**src/rtl/write_back_unit_pkg.sv**
```systemverilog
// Shared constants for the write-back stage: opcodes, load funct3 widths, FSM states.
package write_back_unit_pkg;

    localparam int XLEN_DEFAULT = 32;

    localparam logic [6:0] OPC_LOAD   = 7'b0000011;
    localparam logic [6:0] OPC_STORE  = 7'b0100011;
    localparam logic [6:0] OPC_BRANCH = 7'b1100011;
    localparam logic [6:0] OPC_JAL    = 7'b1101111;
    localparam logic [6:0] OPC_JALR   = 7'b1100111;
    localparam logic [6:0] OPC_LUI    = 7'b0110111;
    localparam logic [6:0] OPC_AUIPC  = 7'b0010111;
    localparam logic [6:0] OPC_OP     = 7'b0110011;
    localparam logic [6:0] OPC_OP_IMM = 7'b0010011;
    localparam logic [6:0] OPC_SYSTEM = 7'b1110011;

    localparam logic [2:0] F3_LB  = 3'b000;
    localparam logic [2:0] F3_LH  = 3'b001;
    localparam logic [2:0] F3_LW  = 3'b010;
    localparam logic [2:0] F3_LD  = 3'b011;
    localparam logic [2:0] F3_LBU = 3'b100;
    localparam logic [2:0] F3_LHU = 3'b101;
    localparam logic [2:0] F3_LWU = 3'b110;

    typedef enum logic [1:0] {
        IDLE      = 2'd0,
        WAIT_LOAD = 2'd1,
        DRAIN     = 2'd2
    } wb_state_t;

endpackage

```
**src/rtl/write_back_unit_if.sv**
```systemverilog
// Memory-stage input, data-memory response and register-file write port bundle.
interface write_back_unit_if #(
    parameter int XLEN       = 32,
    parameter int REG_ADDR_W = 5
);
    logic                  in_valid;
    logic                  in_ready;
    logic [31:0]           instruction_in;
    logic [XLEN-1:0]       alu_in;
    logic [XLEN-1:0]       link_in;
    logic                  mem_rsp_valid;
    logic [XLEN-1:0]       mem_rdata;
    logic                  rf_we;
    logic [REG_ADDR_W-1:0] rf_waddr;
    logic [XLEN-1:0]       rf_wdata;

    modport master (
        output in_valid, instruction_in, alu_in, link_in, mem_rsp_valid, mem_rdata,
        input  in_ready, rf_we, rf_waddr, rf_wdata
    );

    modport slave (
        input  in_valid, instruction_in, alu_in, link_in, mem_rsp_valid, mem_rdata,
        output in_ready, rf_we, rf_waddr, rf_wdata
    );
endinterface

```
**src/rtl/write_back_unit_load_extend.sv**
```systemverilog
// Load data alignment and sign/zero extension; purely combinational, no backpressure.
module write_back_unit_load_extend
    import write_back_unit_pkg::*;
#(
    parameter int XLEN  = XLEN_DEFAULT,
    parameter int OFF_W = $clog2(XLEN/8)
) (
    input  logic [2:0]       funct3,
    input  logic [OFF_W-1:0] offset,
    input  logic [XLEN-1:0]  raw,
    output logic [XLEN-1:0]  result
);
    logic [OFF_W-1:0] half_off;
    logic [OFF_W-1:0] word_off;
    logic [7:0]       b;
    logic [15:0]      h;
    logic [31:0]      w;

    // Halfword and word accesses ignore the low offset bits below their natural alignment.
    assign half_off = offset & ~OFF_W'(1);
    assign word_off = offset & ~OFF_W'(3);
    assign b = raw[{offset,   3'b000} +: 8];
    assign h = raw[{half_off, 3'b000} +: 16];
    assign w = raw[{word_off, 3'b000} +: 32];

    always_comb begin
        result = raw;
        case (funct3)
            F3_LB:  result = XLEN'($signed(b));
            F3_LBU: result = XLEN'(b);
            F3_LH:  result = XLEN'($signed(h));
            F3_LHU: result = XLEN'(h);
            F3_LW:  result = XLEN'($signed(w));
            F3_LWU: result = (XLEN == 64) ? XLEN'(w) : raw;
            default: result = raw;
        endcase
    end
endmodule

```
**src/rtl/write_back_unit.sv**
```systemverilog
// Write-back stage: result select, load wait/extend, registered 1-cycle rf write; in_ready low outside IDLE or on halt.
// Latency 1 cycle after acceptance (non-load) or after mem_rsp_valid (load). Optional WB_RETIRE_CNT_EN adds retire_cnt.
module write_back_unit
    import write_back_unit_pkg::*;
#(
    parameter int XLEN       = XLEN_DEFAULT,
    parameter int REG_ADDR_W = 5
) (
    input  logic clk,
    input  logic rst_n,
    input  logic halt,
    input  logic flush,
    write_back_unit_if.slave bus
`ifdef WB_RETIRE_CNT_EN
    ,
    output logic [63:0] retire_cnt
`endif
);
    localparam int OFF_W = $clog2(XLEN/8);

    wb_state_t             state;
    logic                  we_q;
    logic [REG_ADDR_W-1:0] waddr_q;
    logic [XLEN-1:0]       wdata_q;
    logic [REG_ADDR_W-1:0] cap_rd;
    logic [2:0]            cap_f3;
    logic [OFF_W-1:0]      cap_off;

    logic [6:0]            opcode;
    logic [REG_ADDR_W-1:0] rd;
    logic [2:0]            funct3;
    logic                  accept;
    logic                  is_load;
    logic                  writes;
    logic [XLEN-1:0]       sel_data;
    logic [XLEN-1:0]       ext_data;
    logic                  unused_instr;

    assign opcode       = bus.instruction_in[6:0];
    assign rd           = REG_ADDR_W'(bus.instruction_in[11:7]);
    assign funct3       = bus.instruction_in[14:12];
    assign unused_instr = &{1'b0, bus.instruction_in[31:15]};

    assign bus.in_ready = (state == IDLE) && !halt && rst_n;
    assign accept       = bus.in_valid && bus.in_ready && !flush;

    assign bus.rf_we    = we_q;
    assign bus.rf_waddr = waddr_q;
    assign bus.rf_wdata = wdata_q;

    always_comb begin
        is_load  = 1'b0;
        writes   = 1'b0;
        sel_data = bus.alu_in;
        case (opcode)
            OPC_OP, OPC_OP_IMM, OPC_LUI, OPC_AUIPC: writes = 1'b1;
            OPC_JAL, OPC_JALR: begin
                writes   = 1'b1;
                sel_data = bus.link_in;
            end
            OPC_LOAD: is_load = 1'b1;
            default: ;
        endcase
    end

    write_back_unit_load_extend #(
        .XLEN  (XLEN),
        .OFF_W (OFF_W)
    ) u_load_extend (
        .funct3 (cap_f3),
        .offset (cap_off),
        .raw    (bus.mem_rdata),
        .result (ext_data)
    );

    always_ff @(posedge clk or negedge rst_n) begin
        if (!rst_n) begin
            state   <= IDLE;
            we_q    <= 1'b0;
            waddr_q <= '0;
            wdata_q <= '0;
            cap_rd  <= '0;
            cap_f3  <= '0;
            cap_off <= '0;
        end else begin
            we_q <= 1'b0;
            case (state)
                IDLE: begin
                    if (accept) begin
                        if (is_load) begin
                            cap_rd  <= rd;
                            cap_f3  <= funct3;
                            cap_off <= bus.alu_in[OFF_W-1:0];
                            state   <= WAIT_LOAD;
                        end else if (writes && rd != '0) begin
                            we_q    <= 1'b1;
                            waddr_q <= rd;
                            wdata_q <= sel_data;
                        end
                    end
                end
                WAIT_LOAD: begin
                    if (bus.mem_rsp_valid && !flush) begin
                        we_q    <= (cap_rd != '0);
                        waddr_q <= cap_rd;
                        wdata_q <= ext_data;
                        state   <= IDLE;
                    end else if (flush) begin
                        // A flush coinciding with the response consumes it; otherwise wait it out.
                        state <= bus.mem_rsp_valid ? IDLE : DRAIN;
                    end
                end
                DRAIN: begin
                    if (bus.mem_rsp_valid) state <= IDLE;
                end
                default: state <= IDLE;
            endcase
        end
    end

`ifdef WB_RETIRE_CNT_EN
    logic retire_evt;
    assign retire_evt = (state == IDLE && accept && !is_load) ||
                        (state == WAIT_LOAD && bus.mem_rsp_valid && !flush);

    always_ff @(posedge clk or negedge rst_n) begin
        if (!rst_n)          retire_cnt <= '0;
        else if (retire_evt) retire_cnt <= retire_cnt + 64'd1;
    end
`endif
endmodule

```
**src/flat_wrapper.sv**
```systemverilog
// flat-port wrapper written by rule: the top's interface ports become plain ports
module write_back_unit_flat import write_back_unit_pkg::*;
#(
    parameter int XLEN       = XLEN_DEFAULT,
    parameter int REG_ADDR_W = 5
)
  (clk, rst_n, halt, flush, bus_in_valid, bus_instruction_in, bus_alu_in, bus_link_in, bus_mem_rsp_valid, bus_mem_rdata, bus_in_ready, bus_rf_we, bus_rf_waddr, bus_rf_wdata);
  write_back_unit_if #(.XLEN(XLEN), .REG_ADDR_W(REG_ADDR_W)) bus_i ();
  input  logic clk;
  input  logic rst_n;
  input  logic halt;
  input  logic flush;
  input wire logic [$bits(bus_i.in_valid)-1:0] bus_in_valid;
  input wire logic [$bits(bus_i.instruction_in)-1:0] bus_instruction_in;
  input wire logic [$bits(bus_i.alu_in)-1:0] bus_alu_in;
  input wire logic [$bits(bus_i.link_in)-1:0] bus_link_in;
  input wire logic [$bits(bus_i.mem_rsp_valid)-1:0] bus_mem_rsp_valid;
  input wire logic [$bits(bus_i.mem_rdata)-1:0] bus_mem_rdata;
  output wire logic [$bits(bus_i.in_ready)-1:0] bus_in_ready;
  output wire logic [$bits(bus_i.rf_we)-1:0] bus_rf_we;
  output wire logic [$bits(bus_i.rf_waddr)-1:0] bus_rf_waddr;
  output wire logic [$bits(bus_i.rf_wdata)-1:0] bus_rf_wdata;
  assign bus_i.in_valid = bus_in_valid;
  assign bus_i.instruction_in = bus_instruction_in;
  assign bus_i.alu_in = bus_alu_in;
  assign bus_i.link_in = bus_link_in;
  assign bus_i.mem_rsp_valid = bus_mem_rsp_valid;
  assign bus_i.mem_rdata = bus_mem_rdata;
  assign bus_in_ready = bus_i.in_ready;
  assign bus_rf_we = bus_i.rf_we;
  assign bus_rf_waddr = bus_i.rf_waddr;
  assign bus_rf_wdata = bus_i.rf_wdata;
  write_back_unit #(.XLEN(XLEN), .REG_ADDR_W(REG_ADDR_W)) u_core (.clk(clk), .rst_n(rst_n), .halt(halt), .flush(flush), .bus(bus_i));
endmodule
```
**config.mk**
```make
export PLATFORM = ihp-sg13g2
export DESIGN_NAME = write_back_unit_flat
export DESIGN_NICKNAME = d
export VERILOG_FILES = /design/src/rtl/write_back_unit_pkg.sv /design/src/rtl/write_back_unit_if.sv /design/src/rtl/write_back_unit_load_extend.sv /design/src/rtl/write_back_unit.sv /design/src/flat_wrapper.sv
export SDC_FILE = /design/constraint.sdc
export NUM_CORES = 1
export LEC_CHECK = 0
export BUFFER_PORTS_ARGS = -buffer_cell sg13g2_buf_2
export CAP_MARGIN = 10
export CORE_MARGIN = 20
export CORE_UTILIZATION = 35
export DETAILED_ROUTE_END_ITERATION = 10
export GPL_TIMING_DRIVEN = 0
export PLACE_DENSITY_LB_ADDON = 0.25
export REMOVE_ABC_BUFFERS = 1
export SYNTH_ARGS = -nofsm -noshare
export SYNTH_HDL_FRONTEND = slang
export SYNTH_SLANG_ARGS = --single-unit
```
**constraint.sdc**
```tcl
create_clock -name clk -period 1.55 [get_ports clk]
set_input_delay 0.0775 -clock clk [delete_from_list [all_inputs] [get_ports clk]]
set_output_delay 0.0775 -clock clk [all_outputs]
set_load 0.02 [all_outputs]
```
# After elaboration in Yosys (flattened, before gate mapping)
# Index checks and enable logic that the tools add are counted.
# word_totals
output_inout_bits	39
register_bits	50
# classes
reduce_logical	18
muxes	26
shifts	2
eq_ne	19
# op_table
operator	n
32-bit two-way mux	5
32-bit case mux with 4 select lines	1
32-bit case mux with 2 select lines	1
32-bit by 6-bit variable part select with 16-bit output	1
32-bit by 6-bit variable part select with 8-bit output	1
5-bit two-way mux	4
7-bit by 5-bit equality test with 1-bit output, second input constant	2
7-bit by 6-bit equality test with 1-bit output, second input constant	2
7-bit equality test, second input constant	2
2-bit two-way mux	6
5-bit case mux with 2 select lines	1
5-bit nonzero test	2
7-bit by 2-bit equality test with 1-bit output, second input constant	1
3-bit equality test, second input constant	2
1-bit logical AND	6
1-bit two-way mux	6
2-bit by 1-bit inequality test with 1-bit output, second input constant	3
2-bit inequality test, second input constant	3
2-bit case mux with 3 select lines	1
6-bit OR reduction	1
5-bit AND reduction	1
4-bit AND reduction	1
3-bit by 1-bit equality test with 1-bit output, second input constant	1
3-bit zero test	1
9 further kinds	10

# Longest topological paths before layout
# logic_depth
word_depth	8
depth_mapped	9
mapped_depth_nobuf	6

# Hierarchy
# A second synthesis with hierarchy kept.
# hier_totals
hier_cells	405
area_unflattened_um2	6205.3
# by_module_without_submodules
mod	area_per_inst_um2	instances	cells_each	seq_area_each_um2
write_back_unit	5006.6	1	282	2449.4
write_back_unit_load_extend	1198.7	1	123	0.0

# Worst setup path before layout
# No wires, ideal clock.
# synth_path
kind	register to register
startpoint	reg u_core.cap_off[1]
endpoint	reg u_core.wdata_q[18], in the netlist u_core.bus.rf_wdata[18]
path_buffers	3
arrival_ps	1032
path_slack_ps	395
path_stages_with_launch	10
setup_ps	123
required_time_ps	1427
path_cell_list	dfrbpq_1 > buf_4 > mux2_1 > and3_1 > a221oi_1 > o21ai_1 > buf_2 > buf_2 > a21oi_1 > o21ai_1
# synth_via
elab_chain_len	4
# synth_lines
element	line_no	rtl
from (decl)	write_back_unit.sv:27	logic [OFF_W-1:0] cap_off;
from (signal assigned)	write_back_unit.sv:93	cap_off <= bus.alu_in[OFF_W-1:0];
32-bit by 6-bit variable part select with 8-bit output / 32-bit by 6-bit variable part select with 16-bit output (equally long branches)	write_back_unit_load_extend.sv:22, write_back_unit_load_extend.sv:23	
32-bit case mux with 4 select lines (*)	write_back_unit_load_extend.sv:28	case (funct3)
32-bit two-way mux (*)	write_back_unit.sv:103	if (bus.mem_rsp_valid && !flush) begin
32-bit case mux with 2 select lines (*)	write_back_unit.sv:87	case (state)
to (signal assigned)	write_back_unit.sv:98	wdata_q <= sel_data;
to (signal assigned)	write_back_unit.sv:106	wdata_q <= ext_data;
to (decl)	write_back_unit.sv:24	logic [XLEN-1:0] wdata_q;
# Every way passes the cells marked *; elsewhere a longest branch is shown, timed or not. The select of a mux whose other input is x is not followed.
# A chain may end at the register's enable or synchronous reset.

# Final worst setup path
# layout_path
startpoint	reg u_core.cap_off[1]
endpoint	reg u_core.wdata_q[5], in the netlist u_core.bus.rf_wdata[5]
# Same word-level chain as after synthesis.

==> results.md <==
* Data required, critical path at 1.67 ns
* Yosys reg bits at 50
* Top-area cell type share of the netlist area at 0.431
* Setup Crit Path Kind: flip-flop to flip-flop
* Most common cell after layout, fill and taps aside: buf_2
* Hold Startpoint: bus_instruction_in[13]
* Final ANT Viol Nets at 0
* Die height at 167 um
* Final Total Pwr at 0.00290 W
* DRC viols at 0
* Clock power frac at 0.186
* Slew margin rel. at 0.841
* DR WL Metal4 at 390 um
* Count of final hold-check violations at 0
* Min Tclk post-route at 1.44 ns
* Crit path capture type: flip-flop
* Drt initial violations at 184
* # setup viols final at 0
* WL Metal3 at 8.05 mm
* GPL Wtd Cong at 0.556
* CTS clk-pin slew, worst paths at 0.05 ns
* Max Cap Viol at 0
* Area leader, netlist: dfrbpq_1
* DRT Wirelength at 18.3 mm
* CTS H-tree lvls at 3
* CP Launch Type: flip-flop
* Clock latency at the later pin of the worst-skew pair at 0.24 ns
* CTS root buf: buf_4
* Core footprint at 15900 um2
* Status: finished clean
* Starting Density at 0.358
* Top cells by area, synth: dfrbpq_1 43%, mux2_1 12%, o21ai_1 9.6%, a21oi_1 5.1%, a221oi_1 4.3%
* TritonCTS clock tree: built
* Dpl cell area at 7140 um2
* Post-DP HPWL at 15.2 mm
* First drt pass iteration count at 4
* YS warnings at 1
* Library cells used by synthesis at 28
* Syn Inst Count at 352
* CP arrival at 1.56 ns
* CTS Buf Count at 9
* Row cnt at 33
* F_max at 696 MHz
* Initial antenna violation count at 0
* Hold slack at 0.0187 ns
* Max-fanout violation count at 0
* Internal Power at 0.00233 W
* CP startpoint: u_core.cap_off[1]$_DFFE_PN0P_
* Post-route design area at 7520 um2
* CTS max path bufs at 2
* Fill cells at 982
* Maximum fanout along the worst path at 8
* Clk_skew at 0.00719 ns
* Pleak at 560 nW
* WL Metal2 at 9.79 mm
* Largest net degree at the start of global routing at 9
* Antenna diodes at 0
* Final nets at 678
* First-pass GRT wire length at 26.8 mm
* Total die area at 28000 um2
* Most frequent cells in the layout: 159 x buf_2, 60 x o21ai_1, 50 x dfrbpq_1
* RSZ-0062 raised after global routing: yes
* Comb pwr share at 0.156
* Global Route Usage Sum at 0.0874
* Routed wire length per instance at 33.3 um
* Via/cell ratio at 6.15
* Flop pwr share at 0.658
* Clk sink count at 50
* Width of the die at 167 um
* Mapped Area at 5680 um2
* Sw Ratio at 0.198
* DR vias at 3368
* Fin crit share at 0.927
* Worst Hold Class: primary input to flip-flop
* Tap cells at 0
* Power per Cell Area at 386 nW/um2
* Fin. max-slew vios at 0
* Share of cells above drive strength 1 at 0.352
* Part of the Yosys area used for sequential elements at 0.431
* Area growth syn-to-layout at 32.3%
* Avg Inst Size Synth at 16.1 um2
* Max VDD drop at 8.65 mV
* Vias in the first global route at 3548
* Total gr overflow at 0
* Port buffer count at 155
* Sw Pwr at 0.000574 W
* Num ports at 173
* Worst R2R Start: u_core.cap_off[1]$_DFFE_PN0P_
* Slew @ Worst Pin at 0.400 ns
==> power by group through the flow <==
stage	logic, W	clock network (W)	registers [W]
finish	0.000451	0.000541	0.00191
global route	0.000492	0.000595	0.00191
CTS	0.000452	0.000552	0.00191
detailed placement	0.000444	0	0.00193
global placement	0.000420	0	0.00194
floorplan	0.000121	0	0.00200
==> routing by layer <==
metal	share of wire	up-vias	track usage
Metal1	-	1702	-
Metal3	0.44	63	0.140
Metal5	0.00077	-	0
Metal4	0.021	8	0
Metal2	0.54	1595	0.219
==> timing repair <==
item                       in CTS  in global routing
cloned                          0                  0
setup buffers                   3                  2
pin swaps                       2                  2
resized for setup              21                 17
hold buffers                    3                  1
setup endpoints to repair      45                 35
hold endpoints to repair        3                  1
==> synth_stat cells (all sizes together) <==
cell    instances
nor3            4
dfrbpq         50
nand3           2
nand2          34
and4            1
nor4            1
o21ai          60
a21o           17
or4             1
inv             7
nor2b          14
a21oi          33
a22oi           8
a221oi         17
buf            27
nor2           16
mux2           39
and3            2
nand4           2
nand2b         11
and2            6
==> worst max-delay path, stage by stage, from the launching register on <==
cell and delay [ns]:
dfrbpq_1 0.18, buf_1 0.12, buf_4 0.15, nor2b_2 0.13
buf_4 0.13, nor2b_2 0.21, a221oi_1 0.13, o21ai_1 0.14
mux2_1 0.12
==> registers in the layout (all words and copies together), names as in the netlist <==
signal and flops:
u_core.state 2, u_core.cap_rd 5, u_core.bus.rf_we 1, u_core.cap_f3 3
u_core.bus.rf_wdata 32, u_core.bus.rf_waddr 5, u_core.cap_off 2
==> stage by stage <==
step                      utilization  std cells  TNS, ns  worst slack, ns
final                           0.474        548        0            0.114
after global routing            0.474        548  -0.0175         -0.00794
after CTS                       0.467        545        0          0.00302
after detailed placement        0.450        526   -26.34           -0.817
after global placement          0.429        480   -47.57            -1.28
after floorplan                     -        325   -11.33           -0.411
==> layout make-up <==
cell class              instances  area, um2  area share
flip-flops and latches         50       2450       0.326
repair buffers                208       1950       0.259
clock buffers                   9        131      0.0174
multi-input cells             268       2920       0.389
inverters                       7       39.9     0.00531
clock inverters                 6       32.7     0.00434
==> final timing paths <==
path	to	slack, ns	cells past startpoint
setup / recovery	u_core.bus.rf_wdata[5]$_DFFE_PN0P_	0.11	8
hold / removal	u_core.cap_f3[1]$_DFFE_PN0P_	0.02	3
setup reg to reg	u_core.bus.rf_wdata[5]$_DFFE_PN0P_	0.11	8
hold reg to reg	u_core.bus.rf_wdata[21]$_DFFE_PN0P_	0.29	2
max in group asynchronous	u_core.bus.rf_wdata[3]$_DFFE_PN0P_	0.68	4
min in group asynchronous	u_core.bus.rf_wdata[4]$_DFFE_PN0P_	0.13	1
==> cells by family (layout without fill, tap and decap cells) <==
family / Yosys count / count (layout) / share of synthesized area
AOI/OAI and AO/OA: 135 / 135 / 0.246
and+or+nand+nor: 94 / 94 / 0.141
muxes: 39 / 39 / 0.124
DFF: 50 / 50 / 0.431
buffers and inverters: 34 / 230 / 0.0575
Note: power is estimated with default switching activity, not from simulation.
